**src/rtl/pacote_riscv.sv**
```systemverilog
// Shared definitions for the fetch front end: word size, canonical NOP,
// PC step and the {pc, instr} pair that travels from fetch to decode.
package pacote_riscv;

  localparam int XLEN = 32;
  localparam logic [XLEN-1:0] INSTR_NOP = 32'h0000_0013;
  localparam logic [XLEN-1:0] PC_INCREMENTO = 32'd4;

  typedef struct packed {
    logic [XLEN-1:0] pc;
    logic [XLEN-1:0] instr;
  } par_instr_t;

  // Forces a byte address onto a word boundary.
  function automatic logic [XLEN-1:0] alinha_palavra(input logic [XLEN-1:0] endereco);
    return {endereco[XLEN-1:2], 2'b00};
  endfunction

endpackage

```
**src/rtl/busca_instrucao_chk.sv**
```systemverilog
// Invariants of the fetch stage: outstanding-request bounds, discard
// bookkeeping and FIFO overflow/underflow.
module busca_instrucao_chk #(
  parameter int PROFUNDIDADE = 2,
  parameter int CW           = 2
) (
  input logic          clk,
  input logic          rst,
  input logic [CW-1:0] pendentes,
  input logic [CW-1:0] descartar,
  input logic [CW-1:0] tag_count,
  input logic          push_saida,
  input logic          pop_saida,
  input logic          saida_cheia,
  input logic          tag_push,
  input logic          tag_pop,
  input logic          tag_cheia,
  input logic          tag_vazia
);

  localparam logic [CW-1:0] LIMITE = CW'(PROFUNDIDADE);

  a_pendentes_limite: assert property (@(posedge clk) disable iff (rst) pendentes <= LIMITE);
  a_descartar_limite: assert property (@(posedge clk) disable iff (rst) descartar <= pendentes);
  a_tags_coerentes:   assert property (@(posedge clk) disable iff (rst) tag_count == pendentes);
  a_saida_sem_estouro: assert property (@(posedge clk) disable iff (rst)
                                        !(push_saida && saida_cheia && !pop_saida));
  a_tag_sem_estouro:  assert property (@(posedge clk) disable iff (rst)
                                        !(tag_push && tag_cheia && !tag_pop));
  a_resposta_esperada: assert property (@(posedge clk) disable iff (rst) !(tag_pop && tag_vazia));

endmodule

```
**src/rtl/fila_instrucao.sv**
```systemverilog
// Synchronous FIFO with flush. The depth must be a power of two so the
// pointers wrap by plain overflow.
module fila_instrucao #(
  parameter int LARGURA      = 64,
  parameter int PROFUNDIDADE = 2
) (
  input  logic                          clk,
  input  logic                          rst,
  input  logic                          flush,
  input  logic                          push,
  input  logic                          pop,
  input  logic [LARGURA-1:0]            dado_push,
  output logic [LARGURA-1:0]            dado_topo,
  output logic [$clog2(PROFUNDIDADE):0] count,
  output logic                          cheia,
  output logic                          vazia
);

  localparam int PW = $clog2(PROFUNDIDADE);
  localparam logic [PW:0]   CAPACIDADE = (PW+1)'(PROFUNDIDADE);
  localparam logic [PW:0]   UM_C       = (PW+1)'(1);
  localparam logic [PW:0]   ZERO_C     = (PW+1)'(0);
  localparam logic [PW-1:0] UM_P       = PW'(1);
  localparam logic [PW-1:0] ZERO_P     = PW'(0);

  logic [LARGURA-1:0] memoria_r [PROFUNDIDADE];
  logic [PW-1:0]      rd_ptr_r;
  logic [PW-1:0]      wr_ptr_r;
  logic [PW:0]        count_r;
  logic               escreve_s;
  logic               le_s;

  assign cheia     = (count_r == CAPACIDADE);
  assign vazia     = (count_r == ZERO_C);
  assign escreve_s = push && (!cheia || pop);
  assign le_s      = pop && !vazia;
  assign dado_topo = memoria_r[rd_ptr_r];
  assign count     = count_r;

  // Pointers and occupancy; a flush empties the queue without touching storage.
  always_ff @(posedge clk or posedge rst) begin
    if (rst) begin
      rd_ptr_r <= ZERO_P;
      wr_ptr_r <= ZERO_P;
      count_r  <= ZERO_C;
    end else if (flush) begin
      rd_ptr_r <= ZERO_P;
      wr_ptr_r <= ZERO_P;
      count_r  <= ZERO_C;
    end else begin
      if (escreve_s) wr_ptr_r <= wr_ptr_r + UM_P;
      if (le_s)      rd_ptr_r <= rd_ptr_r + UM_P;
      case ({escreve_s, le_s})
        2'b10:   count_r <= count_r + UM_C;
        2'b01:   count_r <= count_r - UM_C;
        default: count_r <= count_r;
      endcase
    end
  end

  // Entry storage.
  always_ff @(posedge clk or posedge rst) begin
    if (rst) begin
      for (int i = 0; i < PROFUNDIDADE; i++) memoria_r[i] <= {LARGURA{1'b0}};
    end else if (escreve_s && !flush) begin
      memoria_r[wr_ptr_r] <= dado_push;
    end
  end

endmodule

```
**src/rtl/busca_instrucao.sv**
```systemverilog
// Instruction fetch: owns the PC, issues credit-limited word reads, pairs each
// response with its PC and queues the pair for decode; redirects drop stale work.
module busca_instrucao
  import pacote_riscv::*;
#(
  parameter logic [XLEN-1:0] PC_RESET     = 32'h0000_0000,
  parameter int              PROFUNDIDADE = 2
) (
  input  logic            clk,
  input  logic            rst,
  output logic            mem_req_valid,
  input  logic            mem_req_ready,
  output logic [XLEN-1:0] mem_addr,
  input  logic            mem_resp_valid,
  input  logic [XLEN-1:0] mem_rdata,
  input  logic            desvio,
  input  logic [XLEN-1:0] desvio_alvo,
  output logic            instr_valid,
  input  logic            instr_ready,
  output logic [XLEN-1:0] instrucao,
  output logic [XLEN-1:0] pc_out
);

  localparam int CW = $clog2(PROFUNDIDADE) + 1;
  localparam logic [CW-1:0] UM     = CW'(1);
  localparam logic [CW-1:0] ZERO   = CW'(0);
  localparam logic [CW:0]   LIMITE = (CW+1)'(PROFUNDIDADE);

  logic [XLEN-1:0] pc_r;
  logic [CW-1:0]   pendentes_r;
  logic [CW-1:0]   descartar_r;
  logic [CW-1:0]   saida_count_s;
  logic [CW-1:0]   tag_count_s;
  logic [CW:0]     ocupacao_s;
  logic            req_valid_s;
  logic            req_fire_s;
  logic            push_saida_s;
  logic            pop_saida_s;
  logic            saida_cheia_s;
  logic            saida_vazia_s;
  logic            tag_cheia_s;
  logic            tag_vazia_s;
  logic [XLEN-1:0] tag_topo_s;
  par_instr_t      par_push_s;
  par_instr_t      par_topo_s;

  // Words in flight plus words queued never exceed the FIFO depth, so a
  // response always finds room.
  assign ocupacao_s   = {1'b0, pendentes_r} + {1'b0, saida_count_s};
  assign req_valid_s  = !rst && !desvio && (ocupacao_s < LIMITE);
  assign req_fire_s   = req_valid_s && mem_req_ready;
  assign push_saida_s = mem_resp_valid && (descartar_r == ZERO) && !desvio;
  assign pop_saida_s  = !saida_vazia_s && instr_ready && !desvio;
  assign par_push_s   = {tag_topo_s, mem_rdata};

  assign mem_req_valid = req_valid_s;
  assign mem_addr      = pc_r;
  assign instr_valid   = !saida_vazia_s;
  assign instrucao     = saida_vazia_s ? {XLEN{1'b0}} : par_topo_s.instr;
  assign pc_out        = saida_vazia_s ? {XLEN{1'b0}} : par_topo_s.pc;

  // Program counter: redirect wins over sequential advance.
  always_ff @(posedge clk or posedge rst) begin
    if (rst) begin
      pc_r <= PC_RESET;
    end else if (desvio) begin
      pc_r <= alinha_palavra(desvio_alvo);
    end else if (req_fire_s) begin
      pc_r <= pc_r + PC_INCREMENTO;
    end
  end

  // Requests accepted by memory but not yet answered.
  always_ff @(posedge clk or posedge rst) begin
    if (rst) begin
      pendentes_r <= ZERO;
    end else begin
      case ({req_fire_s, mem_resp_valid})
        2'b10:   pendentes_r <= pendentes_r + UM;
        2'b01:   pendentes_r <= pendentes_r - UM;
        default: pendentes_r <= pendentes_r;
      endcase
    end
  end

  // Responses still owed to pre-redirect requests; recomputed from the live
  // count so back-to-back redirects stay consistent.
  always_ff @(posedge clk or posedge rst) begin
    if (rst) begin
      descartar_r <= ZERO;
    end else if (desvio) begin
      descartar_r <= mem_resp_valid ? (pendentes_r - UM) : pendentes_r;
    end else if (mem_resp_valid && (descartar_r != ZERO)) begin
      descartar_r <= descartar_r - UM;
    end
  end

  // PC tags of outstanding requests; never flushed, discarded responses pop them.
  fila_instrucao #(
    .LARGURA      (XLEN),
    .PROFUNDIDADE (PROFUNDIDADE)
  ) u_tags (
    .clk       (clk),
    .rst       (rst),
    .flush     (1'b0),
    .push      (req_fire_s),
    .pop       (mem_resp_valid),
    .dado_push (pc_r),
    .dado_topo (tag_topo_s),
    .count     (tag_count_s),
    .cheia     (tag_cheia_s),
    .vazia     (tag_vazia_s)
  );

  fila_instrucao #(
    .LARGURA      (2*XLEN),
    .PROFUNDIDADE (PROFUNDIDADE)
  ) u_saida (
    .clk       (clk),
    .rst       (rst),
    .flush     (desvio),
    .push      (push_saida_s),
    .pop       (pop_saida_s),
    .dado_push (par_push_s),
    .dado_topo (par_topo_s),
    .count     (saida_count_s),
    .cheia     (saida_cheia_s),
    .vazia     (saida_vazia_s)
  );

  busca_instrucao_chk #(
    .PROFUNDIDADE (PROFUNDIDADE),
    .CW           (CW)
  ) u_chk (
    .clk         (clk),
    .rst         (rst),
    .pendentes   (pendentes_r),
    .descartar   (descartar_r),
    .tag_count   (tag_count_s),
    .push_saida  (push_saida_s),
    .pop_saida   (pop_saida_s),
    .saida_cheia (saida_cheia_s),
    .tag_push    (req_fire_s),
    .tag_pop     (mem_resp_valid),
    .tag_cheia   (tag_cheia_s),
    .tag_vazia   (tag_vazia_s)
  );

endmodule

```
**config.mk**
```make
export PLATFORM = ihp-sg13g2
export DESIGN_NAME = busca_instrucao
export DESIGN_NICKNAME = d
export VERILOG_FILES = /design/src/rtl/pacote_riscv.sv /design/src/rtl/busca_instrucao_chk.sv /design/src/rtl/fila_instrucao.sv /design/src/rtl/busca_instrucao.sv
export SDC_FILE = /design/constraint.sdc
export NUM_CORES = 1
export LEC_CHECK = 0
export BUFFER_PORTS_ARGS = -buffer_cell sg13g2_buf_4
export CORE_ASPECT_RATIO = 1.25
export CORE_MARGIN = 22
export CORE_UTILIZATION = 40
export DETAILED_ROUTE_END_ITERATION = 8
export PLACE_DENSITY_LB_ADDON = 0.05
export REMOVE_ABC_BUFFERS = 1
export SLEW_MARGIN = 20
export SYNTH_ARGS = -nofsm -noshare
export SYNTH_HDL_FRONTEND = slang
export SYNTH_SLANG_ARGS = --single-unit
```
**constraint.sdc**
```tcl
create_clock -name clk -period 5.1 [get_ports clk]
set_clock_uncertainty 0.15 [all_clocks]
set_input_delay 0.255 -clock clk [delete_from_list [all_inputs] [get_ports clk]]
set_output_delay 0.255 -clock clk [all_outputs]
set_load 0.02 [all_outputs]
```
**ihp-sg13g2_excerpts/config.mk**
```make
# From ihp-sg13g2/config.mk (excerpt)
# The design's config.mk overrides what is set with ?=.
export DONT_USE_CELLS += \
sg13g2_lgcp_1 \
sg13g2_sighold \
sg13g2_slgcp_1 \
sg13g2_dfrbp_2
export IO_PLACER_V ?= Metal2
export IO_PLACER_H ?= Metal3
export CORE_MARGIN ?= 17.5
export PLACE_DENSITY ?= 0.65
export MIN_ROUTING_LAYER    ?= Metal2
export MAX_ROUTING_LAYER    ?= Metal5
```
**ihp-sg13g2_excerpts/tech.lef**
```lef
# From ihp-sg13g2/lef/sg13g2_tech.lef (excerpt)
LAYER Metal1
  TYPE ROUTING ;
  DIRECTION HORIZONTAL ;
  PITCH 0.42 ;
  WIDTH 0.16 ;
END Metal1
LAYER Metal2
  TYPE ROUTING ;
  DIRECTION VERTICAL ;
  PITCH 0.48 ;
  WIDTH 0.20 ;
END Metal2
LAYER Metal3
  TYPE ROUTING ;
  DIRECTION HORIZONTAL ;
  PITCH 0.42 ;
  WIDTH 0.20 ;
END Metal3
LAYER Metal4
  TYPE ROUTING ;
  DIRECTION VERTICAL ;
  PITCH 0.48 ;
  WIDTH 0.20 ;
END Metal4
LAYER Metal5
  TYPE ROUTING ;
  DIRECTION HORIZONTAL ;
  PITCH 0.42 ;
  WIDTH 0.20 ;
END Metal5
# From ihp-sg13g2/lef/sg13g2_stdcell.lef (excerpt)
SITE CoreSite
  CLASS CORE ;
  SIZE 0.48 BY 3.78 ;
END CoreSite
```
**ihp-sg13g2_excerpts/setRC.tcl**
```tcl
# From ihp-sg13g2/setRC.tcl (excerpt)
# Resistance in kohm and capacitance in pF, per um of wire. Final timing uses extracted values instead.
set_layer_rc -layer Metal2 -resistance 2.53519E-03 -capacitance 1.69121E-04
set_layer_rc -layer Metal3 -resistance 1.54329E-03 -capacitance 1.82832E-04
set_layer_rc -layer Metal4 -resistance 6.31424E-04 -capacitance 1.66454E-04
set_layer_rc -layer Metal5 -resistance 6.84051E-04 -capacitance 8.57431E-05
set_wire_rc -signal -resistance 2.07259E-03 -capacitance 1.73072E-04
set_wire_rc -clock -resistance 2.48603E-03 -capacitance 1.44812E-04
```
**ihp-sg13g2_excerpts/cells.lib**
```liberty
/* An excerpt, not the whole library; the values are those that the flow read. Cells: for some kinds
   of gate, the type with the most instances after synthesis of the first run. Some cells of the
   worst setup path after synthesis of the first run are included. Some of that path's arcs have
   their delay table, with only the index points near the path's slews and loads. Of an arc's
   conditions, only those that set its delay on the path are kept. Further tables are examples, with
   their first few index points only. Everything else is left out. */
/* ihp-sg13g2/lib/sg13g2_stdcell_typ_1p20V_25C.lib */
library (sg13g2_stdcell_typ_1p20V_25C) {
  delay_model : table_lookup;
  capacitive_load_unit (1,pf);
  leakage_power_unit : "1pW";
  time_unit : "1ns";
  voltage_unit : "1V";
  input_threshold_pct_fall : 50;
  input_threshold_pct_rise : 50;
  nom_temperature : 25;
  nom_voltage : 1.2;
  output_threshold_pct_fall : 50;
  output_threshold_pct_rise : 50;
  slew_lower_threshold_pct_fall : 20;
  slew_lower_threshold_pct_rise : 20;
  slew_upper_threshold_pct_fall : 80;
  slew_upper_threshold_pct_rise : 80;
  operating_conditions (sg13g2_stdcell_typ_1p20V_25C) {
    process : 1;
    temperature : 25;
    voltage : 1.2;
  }
  power_lut_template (POWER_7x7ds1) {
    variable_1 : input_transition_time;
    variable_2 : total_output_net_capacitance;
  }
  lu_table_template (TIMING_DELAY_7x7ds1) {
    variable_1 : input_net_transition;
    variable_2 : total_output_net_capacitance;
  }
  power_lut_template (passive_POWER_7x1ds1) {
    variable_1 : input_transition_time;
  }
  cell (sg13g2_a21oi_1) {
    area : 9.072;
    cell_leakage_power : 114.477;
    pin (Y) {
      direction : "output";
      function : "!((A1*A2)+B1)";
      max_capacitance : 0.3;
    }
    pin (A1) {
      direction : "input";
      capacitance : 0.00301392;
      rise_capacitance : 0.00298592;
      fall_capacitance : 0.00304192;
    }
    pin (A2) {
      direction : "input";
      capacitance : 0.00304949;
      rise_capacitance : 0.00309582;
      fall_capacitance : 0.00300316;
    }
    pin (B1) {
      direction : "input";
      capacitance : 0.00287829;
      rise_capacitance : 0.0029488;
      fall_capacitance : 0.00280779;
    }
  }
  cell (sg13g2_a21oi_2) {
    area : 14.5152;
    pin (Y) {
      direction : "output";
      function : "!((A1*A2)+B1)";
      max_capacitance : 0.6;
      timing () {
        related_pin : "B1";
        timing_sense : negative_unate;
        timing_type : combinational;
        when : "(A1 * !A2)";
        cell_rise (TIMING_DELAY_7x7ds1) {
          index_1 ("0.0186, 0.0966, 0.174");
          index_2 ("0.001, 0.0468, 0.078");
          values ( \
            "0.0401992, 0.177198, 0.267732", \
            "0.0660543, 0.212434, 0.303201", \
            "0.0811689, 0.246335, 0.338157" \
          );
        }
      }
    }
    pin (A1) {
      direction : "input";
      capacitance : 0.00581304;
      rise_capacitance : 0.00575811;
      fall_capacitance : 0.00586796;
    }
    pin (A2) {
      direction : "input";
      capacitance : 0.00608028;
      rise_capacitance : 0.00617136;
      fall_capacitance : 0.0059892;
    }
    pin (B1) {
      direction : "input";
      capacitance : 0.00564011;
      rise_capacitance : 0.00578165;
      fall_capacitance : 0.00549856;
    }
  }
  cell (sg13g2_buf_1) {
    area : 7.2576;
    cell_leakage_power : 110.317;
    pin (X) {
      direction : "output";
      function : "A";
      max_capacitance : 0.3;
    }
    pin (A) {
      direction : "input";
      capacitance : 0.00226339;
      rise_capacitance : 0.00229273;
      fall_capacitance : 0.00223405;
    }
  }
  cell (sg13g2_buf_8) {
    area : 23.5872;
    pin (X) {
      direction : "output";
      function : "A";
      max_capacitance : 2.4;
      timing () {
        related_pin : "A";
        timing_sense : positive_unate;
        timing_type : combinational;
        cell_rise (TIMING_DELAY_7x7ds1) {
          index_1 ("0.0966, 0.174");
          index_2 ("0.001, 0.1872");
          values ( \
            "0.0936785, 0.167695", \
            "0.118276, 0.194256" \
          );
        }
        cell_fall (TIMING_DELAY_7x7ds1) {
          index_1 ("0.0186, 0.0966");
          index_2 ("0.001, 0.1872, 0.312");
          values ( \
            "0.0630408, 0.128584, 0.164302", \
            "0.100198, 0.166951, 0.202729" \
          );
        }
      }
    }
    pin (A) {
      direction : "input";
      capacitance : 0.00856578;
      rise_capacitance : 0.00870885;
      fall_capacitance : 0.00842272;
    }
  }
  cell (sg13g2_dfrbpq_1) {
    area : 48.9888;
    cell_leakage_power : 510.516;
    pin (Q) {
      direction : "output";
      function : "IQ";
      max_capacitance : 0.3;
    }
    pin (CLK) {
      direction : "input";
      capacitance : 0.00276968;
      rise_capacitance : 0.00296935;
      fall_capacitance : 0.00253673;
      internal_power () {
        rise_power (passive_POWER_7x1ds1) {
          index_1 ("0.0186, 0.0966, 0.174");
          values ( \
            "0.0110468, 0.0106605, 0.0106869" \
          );
        }
      }
    }
    pin (D) {
      direction : "input";
      capacitance : 0.00141962;
      rise_capacitance : 0.00140953;
      fall_capacitance : 0.00142972;
    }
    pin (RESET_B) {
      direction : "input";
      capacitance : 0.00508666;
      rise_capacitance : 0.00509659;
      fall_capacitance : 0.00507838;
    }
    ff (IQ,IQN) {
      clear : "RESET_B'";
      clocked_on : "CLK";
      next_state : "D";
    }
  }
  cell (sg13g2_mux2_1) {
    area : 18.144;
    cell_leakage_power : 246.339;
    pin (X) {
      direction : "output";
      function : "(!S*A0)+(S*A1)";
      max_capacitance : 0.3;
      timing () {
        related_pin : "S";
        timing_sense : negative_unate;
        timing_type : combinational;
        when : "(A0 * !A1)";
        cell_fall (TIMING_DELAY_7x7ds1) {
          index_1 ("0.0186, 0.0966, 0.174");
          index_2 ("0.001, 0.0234, 0.039");
          values ( \
            "0.138607, 0.204684, 0.240811", \
            "0.171992, 0.237997, 0.274246", \
            "0.193266, 0.259153, 0.295551" \
          );
        }
      }
      internal_power () {
        related_pin : "S";
        rise_power (POWER_7x7ds1) {
          index_1 ("0.0186, 0.0966, 0.174");
          index_2 ("0.001, 0.0234");
          values ( \
            "0.00907677, 0.00945737", \
            "0.00898543, 0.00934673", \
            "0.00895423, 0.00924473" \
          );
        }
      }
    }
    pin (A0) {
      direction : "input";
      capacitance : 0.00278055;
      rise_capacitance : 0.00282301;
      fall_capacitance : 0.00273808;
    }
    pin (A1) {
      direction : "input";
      capacitance : 0.00288461;
      rise_capacitance : 0.0029269;
      fall_capacitance : 0.00284232;
    }
    pin (S) {
      direction : "input";
      capacitance : 0.00505031;
      rise_capacitance : 0.00509659;
      fall_capacitance : 0.00500403;
    }
  }
  cell (sg13g2_nand2_1) {
    area : 7.2576;
    cell_leakage_power : 81.2456;
    pin (Y) {
      direction : "output";
      function : "!(A*B)";
      max_capacitance : 0.3;
    }
    pin (A) {
      direction : "input";
      capacitance : 0.00288593;
      rise_capacitance : 0.00292764;
      fall_capacitance : 0.00284422;
    }
    pin (B) {
      direction : "input";
      capacitance : 0.00297812;
      rise_capacitance : 0.00309603;
      fall_capacitance : 0.0028602;
    }
  }
  cell (sg13g2_nand3_1) {
    area : 9.072;
    pin (Y) {
      direction : "output";
      function : "!(A*B*C)";
      max_capacitance : 0.3;
      timing () {
        related_pin : "C";
        timing_sense : negative_unate;
        timing_type : combinational;
        cell_fall (TIMING_DELAY_7x7ds1) {
          index_1 ("0.0966, 0.174, 0.3294");
          index_2 ("0.001, 0.0234");
          values ( \
            "0.0828929, 0.223763", \
            "0.099889, 0.250183", \
            "0.123249, 0.295429" \
          );
        }
      }
    }
    pin (A) {
      direction : "input";
      capacitance : 0.00287977;
      rise_capacitance : 0.00291574;
      fall_capacitance : 0.0028438;
    }
    pin (B) {
      direction : "input";
      capacitance : 0.00300949;
      rise_capacitance : 0.00311491;
      fall_capacitance : 0.00290407;
    }
    pin (C) {
      direction : "input";
      capacitance : 0.00297917;
      rise_capacitance : 0.00310025;
      fall_capacitance : 0.00285809;
    }
  }
  cell (sg13g2_nor4_2) {
    area : 21.7728;
    pin (Y) {
      direction : "output";
      function : "!(A+B+C+D)";
      max_capacitance : 0.6;
      timing () {
        related_pin : "A";
        timing_sense : negative_unate;
        timing_type : combinational;
        cell_rise (TIMING_DELAY_7x7ds1) {
          index_1 ("0.0186, 0.0966, 0.174");
          index_2 ("0.001, 0.0468");
          values ( \
            "0.111204, 0.386114", \
            "0.13666, 0.41212", \
            "0.153314, 0.431654" \
          );
        }
      }
    }
    pin (A) {
      direction : "input";
      capacitance : 0.00575888;
      rise_capacitance : 0.00569235;
      fall_capacitance : 0.0058254;
    }
    pin (B) {
      direction : "input";
      capacitance : 0.00571716;
      rise_capacitance : 0.00569981;
      fall_capacitance : 0.0057345;
    }
    pin (C) {
      direction : "input";
      capacitance : 0.00567206;
      rise_capacitance : 0.00570015;
      fall_capacitance : 0.00564397;
    }
    pin (D) {
      direction : "input";
      capacitance : 0.00553397;
      rise_capacitance : 0.00571868;
      fall_capacitance : 0.00534926;
    }
  }
}
```
# ---- Yosys cells after proc, flatten, opt, wreduce, memory -nomap -nowiden
# Cells that the tools add are included.
dict set report op_classes {
  eq_ne 8
  n_lt_le_gt_ge 7
  n_shift 0
  addsub 13
  muxes 27
  mul 0
  bitwise 4
  div_mod_pow 0
  n_reduce_logical 34
}
# operator n
set op_table {}
lappend op_table {{$mux 32} 8}
lappend op_table {{$mux 64} 4}
lappend op_table {{$bwmux 128} 1}
lappend op_table {{$bwmux 64} 1}
lappend op_table {{$demux 64 s1} 1}
lappend op_table {{$add 32x3->32 const B} 1}
lappend op_table {{$demux 32 s1} 1}
lappend op_table {{$logic_and 1x1->1} 15}
lappend op_table {{$reduce_bool 2->1} 7}
lappend op_table {{$pmux 2 s2} 3}
lappend op_table {{$eq 2x2->1 const B} 5}
lappend op_table {{$ge 2x2->1 const B} 4}
lappend op_table {{$mux 2} 4}
lappend op_table {{$not 1->2} 4}
lappend op_table {{$sub 2x1->2 const B} 4}
lappend op_table {{$add 2x1->2 const B} 3}
lappend op_table {{$eq 2x1->1 const B} 3}
lappend op_table {{$logic_not 1->1} 6}
lappend op_table {{$logic_not 2->1} 3}
lappend op_table {{$add 1x1->1 const B} 4}
lappend op_table {{$lt 2x1->1 const B} 2}
lappend op_table {{$mux 1} 4}
lappend op_table {{$add 2x2->3} 1}
lappend op_table {{$lt 3x2->1 const B} 1}
lappend op_table {{2 further kinds} 3}
dict set report totals {
  mem_bits_rw 0
  n_memories 0
  out_inout_bits 98
  rom_bits 0
  in_bits 70
  reg_bits 236
  latch_bits 0
}

# ---- Depth between registers and ports, before layout
# Gate-level depths: netlist of the first run.
dict set report logic_depth {
  ltp_word 9
  depth_mapped 9
}

# ---- Cells and area by module
# A second synthesis of the first run with hierarchy kept.
dict set report hier_totals {
  hier_cells 892
  area_unflattened_um2 20551.0
}
# module seq_area_each_um2 cells_each area_each_um2 instances
set by_module_without_submodules {}
lappend by_module_without_submodules {{fila_instrucao (u_saida)} 6466.5 373 10712.2 1}
lappend by_module_without_submodules {{fila_instrucao (u_tags)} 3331.2 199 5479.5 1}
lappend by_module_without_submodules {busca_instrucao 1665.6 320 4359.3 1}

# ---- Worst setup path before layout of the first run
# OpenSTA, ideal clock, no wires.
dict set report synth_path {
  kind {input-to-reg}
  start {in desvio}
  end {reg u_tags.memoria_r[38] (netlist name)}
  t_arrival_ns 1.187
  slack_ns 3.640
  path_stages 8
  path_buffers 3
  path_cell_list {buf_8 nor4_2 nand3_1 buf_2 a21oi_2 nor2b_2 buf_8 mux2_1}
}
dict set report synth_between {
  elab_chain_len 5
}
# element line
set synth_rtl {}
lappend synth_rtl {{start, declared} busca_instrucao.sv:16} ;# input logic desvio,
lappend synth_rtl {{$logic_not 1->1} busca_instrucao.sv:50} ;# assign req_valid_s = !rst && !desvio && (ocupacao_s < LIMITE);
lappend synth_rtl {{$logic_and 1x1->1 (2 in series)} busca_instrucao.sv:50}
lappend synth_rtl {{$logic_and 1x1->1} busca_instrucao.sv:51} ;# assign req_fire_s = req_valid_s && mem_req_ready;
lappend synth_rtl {{$logic_and 1x1->1} fila_instrucao.sv:35} ;# assign escreve_s = push && (!cheia || pop);
lappend synth_rtl {{end signal, assigned by index} fila_instrucao.sv:66} ;# memoria_r[wr_ptr_r] <= dado_push;
lappend synth_rtl {{end, declared} fila_instrucao.sv:26} ;# logic [LARGURA-1:0] memoria_r [PROFUNDIDADE];
# No other way between the ends.
# A chain may end at the register's enable or synchronous reset.

# ---- Worst setup path in the final report of the first run
dict set report layout_path {
  start {reg pendentes_r[1]}
  end {reg u_tags.memoria_r[56] (netlist name)}
}
dict set report layout_between {
  elab_chain_len 5
}
# element line
set layout_rtl {}
lappend layout_rtl {{start, declared} busca_instrucao.sv:30} ;# logic [CW-1:0] pendentes_r;
lappend layout_rtl {{start signal, assigned} busca_instrucao.sv:79} ;# 2'b10: pendentes_r <= pendentes_r + UM;
lappend layout_rtl {{start signal, assigned} busca_instrucao.sv:80} ;# 2'b01: pendentes_r <= pendentes_r - UM;
lappend layout_rtl {{start signal, assigned} busca_instrucao.sv:81} ;# default: pendentes_r <= pendentes_r;
lappend layout_rtl {{$add 2x2->3} busca_instrucao.sv:49} ;# assign ocupacao_s = {1'b0, pendentes_r} + {1'b0, saida_count_s};
lappend layout_rtl {{$lt 3x2->1} busca_instrucao.sv:50}
lappend layout_rtl {{$logic_and 1x1->1} busca_instrucao.sv:50}
lappend layout_rtl {{$logic_and 1x1->1} busca_instrucao.sv:51}
lappend layout_rtl {{$logic_and 1x1->1} fila_instrucao.sv:35}
# No other way between the ends.

# ---- Cells and area after synthesis of the first run, for the excerpt's cell types
# cell_type n total_area_um2
set synth_cells_by_type {}
lappend synth_cells_by_type {dfrbpq_1 226 11071.5}
lappend synth_cells_by_type {mux2_1 219 3973.5}
lappend synth_cells_by_type {nand2_1 100 725.8}
lappend synth_cells_by_type {a21oi_1 72 653.2}
lappend synth_cells_by_type {buf_1 43 312.1}
lappend synth_cells_by_type {nand3_1 27 244.9}
lappend synth_cells_by_type {buf_8 17 401.0}
lappend synth_cells_by_type {nor4_2 2 43.5}
lappend synth_cells_by_type {a21oi_2 1 14.5}
lappend synth_cells_by_type {{types not in the excerpt (25)} 266 2588.8}
lappend synth_cells_by_type {total 973 20028.8}

# ---- Slew, load and delay along the worst setup path after synthesis of the first run
# OpenSTA, ideal clock, no wires.
dict set report synth_launch {
  kind {input-to-reg}
  input_arrival_ns 0.2550
}
# cell_type arc edges in_slew_ns load_cap_pF cell_delay_ns
set synth_arcs {}
lappend synth_arcs {buf_8 A->X fall->fall 0.0000 0.0164 0.0596}
lappend synth_arcs {nor4_2 A->Y fall->rise 0.0211 0.0083 0.1556}
lappend synth_arcs {nand3_1 C->Y rise->fall 0.1338 0.0026 0.1013}
lappend synth_arcs {buf_2 A->X fall->fall 0.0551 0.0103 0.0906}
lappend synth_arcs {a21oi_2 B1->Y fall->rise 0.0303 0.0105 0.0729}
lappend synth_arcs {nor2b_2 B_N->Y rise->rise 0.0714 0.0261 0.1786}
lappend synth_arcs {buf_8 A->X rise->rise 0.1270 0.0510 0.1234}
lappend synth_arcs {mux2_1 S->X rise->fall 0.0428 0.0014 0.1503}
dict set report synth_capture {
  t_arrival_ns 1.1874
  t_required_ns 4.8274
  slack_ns 3.6400
}

==> results of run 1 <==
## through the flow
| step | area, um^2 | setup slack, ps | power (mW) | utilization |
|---|---|---|---|---|
| 6_report | 24590 | 2716 | 6.442 | 0.4937 |
| 3_5_place_dp | 22200 | 2559 | 4.855 | 0.4456 |
| 5_1_grt | 24590 | 2495 | 6.712 | 0.4937 |
| 4_1_cts | 24580 | 2699 | 6.496 | 0.4933 |
| 2_1_floorplan | 19000 | 662.7 | 4.518 | - |
| 3_3_place_gp | 22200 | 2601 | 4.843 | 0.4456 |
## cell usage after synthesis
master and number:
sg13g2_a21oi_2 1, sg13g2_dfrbpq_1 226, sg13g2_buf_2 28, sg13g2_xnor2_1 6
sg13g2_nor2b_1 13, sg13g2_and3_1 4, sg13g2_a21o_1 7, sg13g2_nand2b_1 73
sg13g2_xor2_1 4, sg13g2_inv_1 14, sg13g2_a22oi_1 10, sg13g2_nand2_1 100
sg13g2_nor3_1 4, sg13g2_and4_1 3, sg13g2_or2_1 1, sg13g2_nor3_2 1
sg13g2_or4_1 2, sg13g2_nor4_1 2, sg13g2_nand4_1 15, sg13g2_a221oi_1 2
sg13g2_nand3_1 27, sg13g2_nor2_1 22, sg13g2_nor2b_2 1, sg13g2_buf_1 43
sg13g2_buf_4 6, sg13g2_nor4_2 2, sg13g2_o21ai_1 28, sg13g2_a21oi_1 72
sg13g2_buf_8 17, sg13g2_nand3b_1 8, sg13g2_mux2_1 219, sg13g2_tielo 1
sg13g2_and2_1 7, sg13g2_or3_1 4
## flip-flops by register name, indices dropped and copies added (netlist names)
name / flops
pendentes_r: 2
u_tags.memoria_r: 60
u_saida.count: 2
u_saida.wr_ptr_r: 1
u_saida.memoria_r: 124
u_tags.count: 2
u_tags.rd_ptr_r: 1
u_saida.rd_ptr_r: 1
mem_addr: 30
u_tags.wr_ptr_r: 1
descartar_r: 2
## critical path, stage by stage (launching register included)
cell	delay [ps]
sg13g2_dfrbpq_1	210
sg13g2_nor4_2	170
sg13g2_nand3_1	340
sg13g2_a21oi_2	160
sg13g2_nor2b_2	180
sg13g2_buf_1	260
sg13g2_buf_1	310
sg13g2_buf_1	270
sg13g2_mux2_1	210
## power groups by stage
stage | registers, mW | clock network, mW | logic [mW]
3_5_place_dp | 3.67 | 0 | 1.19
6_report | 3.64 | 1.60 | 1.20
5_1_grt | 3.70 | 1.70 | 1.31
2_1_floorplan | 3.66 | 0 | 0.859
3_3_place_gp | 3.66 | 0 | 1.18
4_1_cts | 3.65 | 1.63 | 1.22
## routing by layer
metal	vias to the layer above	GRT usage
Metal5	-	0
Metal4	0	0
Metal3	35	0.1211
Metal2	3498	0.1717
Metal1	4063	-
## kinds of logic after synthesis
logic type	Yosys count	synth area share
buffers and inverters	108	0.05644
DFF	226	0.5528
xor gates and xnor gates	10	0.007247
AOI/OAI and AO/OA	120	0.05732
and+or+nand+nor	289	0.1275
muxes	219	0.1984
other	1	0.0003624
## cell type report
class                      count  area share
inverter                      14    0.003099
tie                            4    0.001180
multi-input combinational    638      0.3180
timing repair buffer         322      0.1580
sequential                   226      0.4502
clock buffer                  42     0.06950
## worst max path at each step
stage	startpoint	end	cells after the start
after floorplan	rst	descartar_r[0]	1
after global placement	desvio	u_tags.memoria_r[53]	9
after detailed placement	desvio	u_tags.memoria_r[52]	9
after CTS	pendentes_r[1]	u_tags.memoria_r[52]	8
after global routing	u_saida.rd_ptr_r	instrucao[1]	9
final	pendentes_r[1]	u_tags.memoria_r[56]	8
==> load_flow_metrics.sql, run 1 <==
INSERT INTO impl_metrics (metric_group, metric, value, unit) VALUES
('cells_and_area', 'seqCellArea', '11070', 'um^2'),
('routing', 'metal3WireLength', '18480', 'um'),
('outcome', 'outcome', 'completed', ''),
('routing', 'drt_pass1_iterations', '4', ''),
('sta', 'report.final.slew_viol_count', '0', ''),
('cells_and_area', 'n_fill_cell', '2772', ''),
('global_routing', 'first_global_vias', '8266', ''),
('cells_and_area', 'antenna_cells', '0', ''),
('cells_and_area', 'commonest_non_fill_non_tap_cell_in_the_layout', 'sg13g2_dfrbpq_1', ''),
('cells_and_area', 'area.growth.synth_to_final', '22.78', '%'),
('setup_path', 'ff2ff_path_depth', '8', ''),
('cells_and_area', 'final_cell_mix', 'sg13g2_dfrbpq_1, sg13g2_mux2_1, sg13g2_buf_4', ''),
('clocking', 'clk_pin_slew', '30', 'ps'),
('clocking', 'cts_tree', 'done', ''),
('sta', 'min_period', '2384', 'ps'),
('floorplanning', 'dieArea', '71820', 'um^2'),
('routing', 'route.metal4.wl', '244', 'um'),
('clocking', 'holdBufCountCts', '41', ''),
('cells_and_area', 'share_of_layout_cells_above_drive_strength_1', '0.1669', ''),
('routing', 'route.detailed.drc', '0', ''),
('clocking', 'clock_sink_count', '226', ''),
('clocking', 'cts_buffers', '38', ''),
('setup_path', 'worstPathRequired', '5120', 'ps'),
('synthesis', 'synth_largest_area_cell', 'sg13g2_dfrbpq_1', ''),
('setup_path', 'critical_path.endpoint_type', 'register', ''),
('clocking', 'root_buf_cell', 'sg13g2_buf_8', ''),
('setup_path', 'r2r_setup_slack', '2720', 'ps'),
('clocking', 'source_to_sink_clock_delay_at_the_later_pin_of_the_worst_skew_pair', '290', 'ps'),
('routing', 'routed_wirelength', '39320', 'um'),
('min_path', 'min_path_type', 'in -> reg', ''),
('placement', 'place.detailed.hpwl', '29690', 'um'),
('setup_path', 'crit-reg2reg-launch', 'pendentes_r[1]', ''),
('routing', 'top_metal_used', 'Metal4', ''),
('synthesis', 'synth_area', '20030', 'um^2'),
('sta', 'grt_setup_unrepaired', 'no', ''),
('sta', 'max-slew-margin-rel', '0.8300', ''),
('placement', 'globalplace.congestion', '0.5105', ''),
('job', 'max-cap-violations', '0', ''),
('clocking', 'htreeDepth', '3', ''),
('setup_path', 'regToRegEndpoint', 'u_tags.memoria_r[56]', ''),
('routing', 'vias', '7596', ''),
('synthesis', 'top_cell_type_s_share_of_synthesized_area', '0.5528', ''),
('clocking', 'cts.repair.resized', '0', ''),
('floorplanning', 'die-width', '244.1', 'um'),
('floorplanning', 'die_height', '294.2', 'um'),
('floorplanning', 'start_util', '0.4021', ''),
('routing', 'post_drt_via_cell_ratio', '6.096', ''),
('sta', 'setup_viol', '0', ''),
('setup_path', 'worstSetupPathType', 'reg -> reg', ''),
('power', 'clock_power_share', '0.249', ''),
('sta', 'timing.final.crit_share', '0.4675', ''),
('placement', 'buffer_ports.inserted', '161', ''),
('floorplanning', 'tapCellCount', '0', ''),
('floorplanning', 'ioPinCount', '168', ''),
('synthesis', 'synthDistinctLibCells', '34', ''),
('min_path', 'hold_path_startpoint', 'desvio_alvo[7]', ''),
('synthesis', 'synth_seq_area_share', '0.5528', ''),
('power', 'cell_internal_pwr', '5.176', 'mW'),
('clocking', 'clock_tree.buffer_depth', '3', ''),
('synthesis', 'yosys-top-cells-area', 'sg13g2_dfrbpq_1, sg13g2_mux2_1, sg13g2_nand2_1, sg13g2_nand2b_1, sg13g2_a21oi_1', ''),
('global_routing', 'grt_start_max_net_pins', '9', ''),
('routing', 'drt_first_iter_violations', '252', ''),
('routing', 'drt-metal2-wl', '20600', 'um'),
('power', 'leakage_power_figure', '1763', 'nW'),
('sta', 'fmax', '419.4', 'MHz'),
('cells_and_area', 'multiInputGateArea', '7820', 'um^2'),
('routing', 'ant_nets', '0', ''),
('cells_and_area', 'finish.cell_count_without_fillers', '1246', ''),
('cells_and_area', 'finish.net_count', '1314', ''),
('sta', 'fin_tns_setup', '0', 'ps'),
('sta', 'timing.final.hold_violations', '0', '');
Power figures use the tool's default switching activity.
==> inputs of run 2 (changes only) <==
clock period = 2.5 ns   (was 5.1 ns; I/O delays follow)
==> run 2 against run 1 <==
Net effect:
- global-route usage is 0.24 points higher
- via count is 2.6% higher
- final cell count is 3.3% higher
- sequential power is 100% higher
- design area is 2.3% higher
- die area stayed put
- sequential share of layout area is 1.0 points lower
- power is 100% higher
- wire length is 2.7% higher
- register-to-register slack worse by 2300 ps
- largest power group unchanged
- highest routed layer unchanged
==> load_flow_metrics.sql, run 2 (same netlist as run 1, synthesis figures left out) <==
INSERT INTO impl_metrics (metric_group, metric, value, unit) VALUES
('global_routing', 'grt_start_max_net_pins', '9', ''),
('sta', 'min_period', '2092', 'ps'),
('job', 'max-cap-violations', '0', ''),
('sta', 'worst-slew-pin-transition', '545.1', 'ps'),
('setup_path', 'crit_fanout', '8', ''),
('global_routing', 'grt_first_pass_wirelength', '61460', 'um'),
('cells_and_area', 'stdcell_area', '25170', 'um^2'),
('cells_and_area', 'max_flop_register', 'u_saida.memoria_r', ''),
('cells_and_area', 'seqCellArea', '11070', 'um^2'),
('cells_and_area', 'final_cell_mix', 'sg13g2_dfrbpq_1, sg13g2_mux2_1, sg13g2_buf_4', ''),
('cells_and_area', 'multiInputGateArea', '7820', 'um^2'),
('clocking', 'htreeDepth', '3', ''),
('sta', 'setup_viol', '0', ''),
('clocking', 'source_to_sink_clock_delay_at_the_later_pin_of_the_worst_skew_pair', '290', 'ps'),
('floorplanning', 'dieArea', '71820', 'um^2'),
('clocking', 'clock_tree.buffer_depth', '3', ''),
('power', 'leakage_power_figure', '1737', 'nW'),
('floorplanning', 'tapCellCount', '0', ''),
('power', 'power-per-cell-area', '523.8', 'nW/um^2'),
('floorplanning', 'coreArea', '49820', 'um^2'),
('floorplanning', 'die_height', '294.2', 'um'),
('global_routing', 'grt.overflow.total', '0', ''),
('global_routing', 'first_global_vias', '8549', ''),
('sta', 'fmax', '478.0', 'MHz'),
('setup_path', 'worstPathArrival', '2110', 'ps'),
('cells_and_area', 'area.growth.synth_to_final', '25.65', '%'),
('floorplanning', 'start_util', '0.4021', ''),
('sta', 'max-slew-margin-rel', '0.7826', ''),
('floorplanning', 'rows', '66', ''),
('outcome', 'outcome', 'completed', ''),
('sta', 'timing.final.crit_share', '0.8368', ''),
('setup_path', 'critical_path.endpoint_type', 'register', ''),
('placement', 'post_dp_cell_area', '22360', 'um^2'),
('min_path', 'min_path_type', 'in -> async', ''),
('routing', 'route.detailed.drc', '0', ''),
('setup_path', 'ff2ff_path_depth', '8', ''),
('clocking', 'root_buf_cell', 'sg13g2_buf_8', ''),
('routing', 'ant_nets', '0', ''),
('placement', 'globalplace.congestion', '0.5127', ''),
('clocking', 'cts_tree', 'done', ''),
('floorplanning', 'ioPinCount', '168', ''),
('setup_path', 'worstSetupPathType', 'reg -> reg', ''),
('routing', 'vias', '7794', ''),
('clocking', 'clk_pin_slew', '30', 'ps'),
('power', 'ir_drop', '7.092', 'mV'),
('setup_path', 'timing.critical_path.from_type', 'register', ''),
('cells_and_area', 'finish.cell_count_without_fillers', '1287', ''),
('clocking', 'cts_buffers', '38', ''),
('routing', 'routed_wirelength', '40380', 'um'),
('routing', 'drt_first_iter_violations', '257', ''),
('sta', 'timing.final.hold_violations', '0', ''),
('placement', 'buffer_ports.inserted', '161', ''),
('clocking', 'clock_sink_count', '226', ''),
('cells_and_area', 'antenna_cells', '0', ''),
('routing', 'drt_pass1_iterations', '4', ''),
('sta', 'max_fanout_violation_count', '0', ''),
('placement', 'placed_cells', '1178', ''),
('routing', 'post_drt_via_cell_ratio', '6.056', ''),
('floorplanning', 'die-width', '244.1', 'um'),
('routing', 'drt-wirelength-per-cell', '31.38', 'um'),
('cells_and_area', 'largest_register_ffs', '124', ''),
('cells_and_area', 'commonest_non_fill_non_tap_cell_in_the_layout', 'sg13g2_dfrbpq_1', ''),
('global_routing', 'grt.total_usage', '0.07437', ''),
('cells_and_area', 'n_fill_cell', '2740', ''),
('setup_path', 'worstPathRequired', '2520', 'ps'),
('cells_and_area', 'share_of_layout_cells_above_drive_strength_1', '0.1725', ''),
('global_routing', 'number_of_antenna_violations_at_the_first_check_in_global_routing', '0', ''),
('cells_and_area', 'finish.net_count', '1355', ''),
('sta', 'report.final.slew_viol_count', '0', ''),
('sta', 'grt_setup_unrepaired', 'no', ''),
('setup_path', 'r2r_setup_slack', '410', 'ps'),
('placement', 'place.detailed.hpwl', '30580', 'um');
-- run 2: critical path: stages (launching register included) --
cell	delay, ps
sg13g2_dfrbpq_1	220
sg13g2_nor4_2	190
sg13g2_nand3_1	140
sg13g2_dlygate4sd3_1	420
sg13g2_a21oi_2	90
sg13g2_nor2b_2	120
sg13g2_buf_1	230
sg13g2_buf_1	220
sg13g2_mux2_1	200
-- run 2: worst paths after layout --
check | start | end
max | u_saida.count[1] | u_tags.memoria_r[59]
max in group asynchronous | rst | u_tags.memoria_r[31]
min reg2reg | u_tags.wr_ptr_r | u_tags.wr_ptr_r
max reg2reg | u_saida.count[1] | u_tags.memoria_r[59]
min in group clk | desvio | mem_addr[31]
min | rst | pendentes_r[0]
-- run 2: final cells by class --
type                       instances  area share
sequential                       226      0.4399
multi-input combinational        638      0.3107
timing repair buffer             363      0.1773
clock buffer                      42     0.06791
inverter                          14    0.003028
tie                                4    0.001153
-- run 2: layer usage --
metal	vias to the layer above	wire length, um	global-route usage
Metal5	-	0	0
Metal4	0	364	0
Metal3	42	18540	0.1230
Metal2	3603	21480	0.1803
Metal1	4149	-	-
-- run 2: what timing repair did --
action,4_1_cts,5_1_grt
setup buffers,0,0
hold buffers,67,0
resized for setup,0,0
endpoints found under the hold margin,100,0
-- run 2: where the power goes --
group          internal [mW]  switching, mW
combinational           1.51          0.970
sequential              6.91          0.525
clock                   2.18           1.09
-- run 2: metrics by stage --
step / worst slack, ps / util / TNS, ps / hold WS [ps] / power [mW]
finish: 408.0 / 0.5052 / 0 / 26.85 / 13.18
global route: 204.4 / 0.5052 / 0 / 3.978 / 13.72
CTS: 372.0 / 0.5052 / 0 / 6.331 / 13.28
detailed placement: 623.5 / 0.4489 / 0 / 141.4 / 9.916
global placement: 636.3 / 0.4489 / 0 / 136.7 / 9.878
floorplan: -1807 / - / -443280 / 30.75 / 9.216
==> inputs of run 3 (changes only) <==
ABC_AREA = 1   (was not set)
clock period = 2 ns   (was 2.5 ns; I/O delays follow)
==> run 3 against run 2 <==
Net effect:
- the flow now finishes with violations (negative setup slack)
- combinational power up 75%
- critical path type unchanged
- area after synthesis decreased by 4.1%
- power increased by 32%
- via count grew 12%
- maximum frequency fell by 7.9%
- setup slack worse by 680 ps
- synthesized cell count up 17%
- wire length increased by 1.9%
- non-clock buffer count increased by 55
==> load_flow_metrics.sql, run 3 <==
INSERT INTO impl_metrics (metric_group, metric, value, unit) VALUES
('outcome', 'outcome', 'complete, but fails checks', ''),
('outcome', 'failed_checks', 'negative setup slack', ''),
('routing', 'route.metal4.wl', '452', 'um'),
('routing', 'drt_first_iter_violations', '320', ''),
('cells_and_area', 'n_fill_cell', '2652', ''),
('routing', 'metal3WireLength', '19220', 'um'),
('synthesis', 'syn-instance-count', '1138', ''),
('clocking', 'clock_tree.buffer_depth', '3', ''),
('global_routing', 'first_global_vias', '9501', ''),
('sta', 'report.final.slew_viol_count', '0', ''),
('global_routing', 'grt.total_usage', '0.07860', ''),
('power', 'power.net_switching', '4.263', 'mW'),
('placement', 'globalplace.congestion', '0.5306', ''),
('power', 'finalPower', '17.45', 'mW'),
('cells_and_area', 'antenna_cells', '0', ''),
('sta', 'finalHoldWorstSlack', '22.80', 'ps'),
('setup_path', 'worstSetupPathType', 'reg -> reg', ''),
('power', 'p_sw_frac', '0.2444', ''),
('synthesis', 'ys_warn_count', '1', ''),
('setup_path', 'crit_fanout', '4', ''),
('clocking', 'clk_pin_slew', '30', 'ps'),
('routing', 'drt_pass1_iterations', '4', ''),
('floorplanning', 'dieArea', '69360', 'um^2'),
('cells_and_area', 'area.growth.synth_to_final', '31.04', '%'),
('routing', 'drt-wirelength-per-cell', '27.17', 'um'),
('floorplanning', 'coreArea', '47380', 'um^2'),
('sta', 'finalWorstSetupSlack', '-271.8', 'ps'),
('setup_path', 'r2r_setup_slack', '-270', 'ps'),
('floorplanning', 'rows', '64', ''),
('sta', 'fin_tns_setup', '-1661', 'ps'),
('min_path', 'timing.hold.worst_path_depth', '5', ''),
('placement', 'place.detailed.hpwl', '31540', 'um'),
('sta', 'worst-slew-pin-transition', '360.1', 'ps'),
('setup_path', 'worstPathRequired', '2020', 'ps'),
('min_path', 'hold_path_startpoint', 'mem_resp_valid', ''),
('routing', 'ant_nets', '0', ''),
('synthesis', 'yosys-top-cells-area', 'sg13g2_dfrbpq_1, sg13g2_o21ai_1, sg13g2_nand2_1, sg13g2_mux2_1, sg13g2_inv_1', ''),
('global_routing', 'grt_first_pass_wirelength', '64090', 'um'),
('sta', 'max-slew-margin-rel', '0.8564', ''),
('global_routing', 'grt_start_max_net_pins', '9', ''),
('setup_path', 'regToRegEndpoint', 'mem_addr[31]', ''),
('synthesis', 'synthesis.area_per_instance', '16.88', 'um^2'),
('setup_path', 'crit_family', 'simple AND/OR/NAND/NOR gates', ''),
('min_path', 'worst_case_hold_path_end_point', 'u_tags.wr_ptr_r', ''),
('clocking', 'cts_tree', 'done', ''),
('clocking', 'htreeDepth', '3', ''),
('routing', 'post_drt_via_cell_ratio', '5.754', ''),
('sta', 'timing.final.hold_violations', '0', ''),
('setup_path', 'crit_path_max_cell_delay', '190', 'ps'),
('setup_path', 'crit_path_top_delay_cell', 'sg13g2_nand4_1', ''),
('setup_path', 'timing.critical_path.from_type', 'register', ''),
('synthesis', 'synth_top_cells_by_count', 'sg13g2_dfrbpq_1, sg13g2_o21ai_1, sg13g2_nand2_1, sg13g2_inv_1, sg13g2_buf_1', ''),
('job', 'max-cap-violations', '0', ''),
('synthesis', 'top_cell_type_s_share_of_synthesized_area', '0.5764', ''),
('min_path', 'min_path_type', 'in -> reg', ''),
('sta', 'min_period', '2272', 'ps'),
('clocking', 'root_buf_cell', 'sg13g2_buf_8', ''),
('placement', 'placed_cells', '1400', ''),
('cells_and_area', 'max_flop_register', 'u_saida.memoria_r', ''),
('power', 'ir_drop', '9.575', 'mV'),
('cells_and_area', 'share_of_layout_cells_above_drive_strength_1', '0.1591', ''),
('power', 'cell_internal_pwr', '13.18', 'mW'),
('cells_and_area', 'finish.cell_count_without_fillers', '1515', ''),
('sta', 'setup_viol', '9', ''),
('clocking', 'clock_sink_count', '226', ''),
('setup_path', 'crit-reg2reg-launch', 'mem_addr[3]', ''),
('floorplanning', 'die_height', '289.0', 'um'),
('floorplanning', 'die-width', '240.0', 'um'),
('cells_and_area', 'final_cell_mix', 'sg13g2_dfrbpq_1, sg13g2_o21ai_1, sg13g2_nand2_1', ''),
('synthesis', 'synth_ff_type', 'sg13g2_dfrbpq_1', ''),
('synthesis', 'post-synth-top-count-cell', 'sg13g2_dfrbpq_1', ''),
('sta', 'timing.final.crit_share', '1.136', ''),
('routing', 'routed_wirelength', '41170', 'um'),
('floorplanning', 'tapCellCount', '0', ''),
('synthesis', 'ys_seq_elements', '226', ''),
('cells_and_area', 'commonest_non_fill_non_tap_cell_in_the_layout', 'sg13g2_dfrbpq_1', ''),
('routing', 'vias', '8718', ''),
('global_routing', 'number_of_antenna_violations_at_the_first_check_in_global_routing', '0', ''),
('sta', 'grt_setup_unrepaired', 'yes', ''),
('placement', 'buffer_ports.inserted', '161', ''),
('cells_and_area', 'finish.net_count', '1583', ''),
('setup_path', 'cp.buffers_inverters', '2', ''),
('global_routing', 'grt.overflow.total', '0', ''),
('synthesis', 'synth_largest_area_cell', 'sg13g2_dfrbpq_1', ''),
('setup_path', 'worstPathArrival', '2290', 'ps'),
('sta', 'max_fanout_violation_count', '0', ''),
('setup_path', 'critical_path.endpoint_type', 'register', ''),
('setup_path', 'worstPathCellList', 'nand3_1 -> nor3_2 -> nand4_1 -> nor3_2 -> nand4_1 -> buf_2 -> nor3_2 -> nand4_1 -> nor3_2 -> nand4_1 -> buf_4 -> nor3_2 -> nand3_1 -> nand2_1 -> nand3_1 -> nand2_1', ''),
('cells_and_area', 'largest_register_ffs', '124', ''),
('sta', 'fmax', '440.2', 'MHz'),
('synthesis', 'synth_area', '19210', 'um^2'),
('routing', 'drt-metal2-wl', '21490', 'um'),
('clocking', 'source_to_sink_clock_delay_at_the_later_pin_of_the_worst_skew_pair', '290', 'ps'),
('synthesis', 'synthDistinctLibCells', '25', ''),
('setup_path', 'worst_path_most_repeated_cell', 'sg13g2_nor3_2', ''),
('power', 'clock_power_share', '0.234', ''),
('floorplanning', 'start_util', '0.4054', ''),
('clocking', 'cts_buffers', '38', ''),
('power', 'p_seq_frac', '0.517', ''),
('setup_path', 'ff2ff_path_depth', '16', ''),
('synthesis', 'synth_seq_area_share', '0.5764', ''),
('floorplanning', 'ioPinCount', '168', ''),
('power', 'leakage_power_figure', '1571', 'nW'),
('routing', 'route.detailed.drc', '0', ''),
('power', 'power-per-cell-area', '693.1', 'nW/um^2'),
('power', 'combinational_power_share', '0.249', '');
==> run 3: cell count changes in the layout (fill, tap and decap cells not counted), moves of 31 or more <==
cell             before  now
sg13g2_mux2_1       219   71
sg13g2_nor2_1        22   53
sg13g2_inv_1         14  136
sg13g2_o21ai_1       28  192
sg13g2_nand2_1      100  182
sg13g2_nand2b_1      73    2
sg13g2_buf_1        121  171
==> run 3: cell families after synthesis <==
kind of cell    Yosys count  share of synthesized area
flops                   226                     0.5764
simple gates            290                     0.1176
xor+xnor                 12                   0.009068
buf+inv                 230                    0.07576
other cells               1                  0.0003778
compound gates          308                     0.1537
mux                      71                    0.06707
==> run 3: worst max path at each step <==
stage,from,end,slack (ps),depth (start not counted)
floorplan,rst,descartar_r[0],-2280,1
global placement,mem_addr[4],mem_addr[31],-250,16
detailed placement,mem_addr[3],mem_addr[31],-270,16
CTS,mem_addr[3],mem_addr[31],-280,16
global route,mem_addr[3],mem_addr[31],-510,16
finish,mem_addr[3],mem_addr[31],-270,16
==> run 3: metal layers <==
| metal | vias to the layer above | GRT usage | share of wire |
|---|---|---|---|
| Metal2 | 3948 | 0.1879 | 0.52 |
| Metal3 | 63 | 0.1319 | 0.47 |
| Metal1 | 4707 | - | - |
| Metal5 | - | 0 | 0 |
| Metal4 | 0 | 0 | 0.011 |
==> run 3: tightest hold or removal path, delay by kind of cell <==
| family | cells | cell delay (ps) |
|---|---|---|
| XOR/XNOR | 1 | 70 |
| buffers and inverters | 2 | 110 |
| AND/OR/NAND/NOR | 2 | 150 |
==> run 3: stage by stage <==
stage / cell area, um^2 / utilization / worst slack, ps
floorplan: 18570 / - / -2282
global placement: 22340 / 0.4714 / -248.1
detailed placement: 22340 / 0.4714 / -271.7
CTS: 25220 / 0.5323 / -275.0
global route: 25170 / 0.5313 / -506.3
finish: 25170 / 0.5313 / -271.8
==> run 3: power groups by stage <==
| stage | sequential [mW] | clock (mW) | combinational (mW) |
|---|---|---|---|
| 6_report | 9.02 | 4.07 | 4.35 |
| 5_1_grt | 9.16 | 4.30 | 4.85 |
| 4_1_cts | 9.03 | 4.13 | 4.45 |
| 3_5_place_dp | 9.08 | 0 | 4.34 |
| 3_3_place_gp | 9.06 | 0 | 4.31 |
| 2_1_floorplan | 9.14 | 0 | 2.45 |
==> run 3: timing repair <==
action	CTS	global route
endpoints found under the hold margin	97	0
endpoints found under the setup margin	9	20
gates resized for setup	3	3
hold buffers	64	0
pin swaps	0	2
setup buffers	17	4
==> run 3: layout make-up <==
type	count	area, um^2	area share
tie cells	4	29.03	0.001153
inverters	144	798.3	0.03172
clock buffers	42	1709	0.06790
flip-flops and latches	226	11070	0.4398
repair buffers	418	4877	0.1938
multi-input cells	681	6686	0.2656
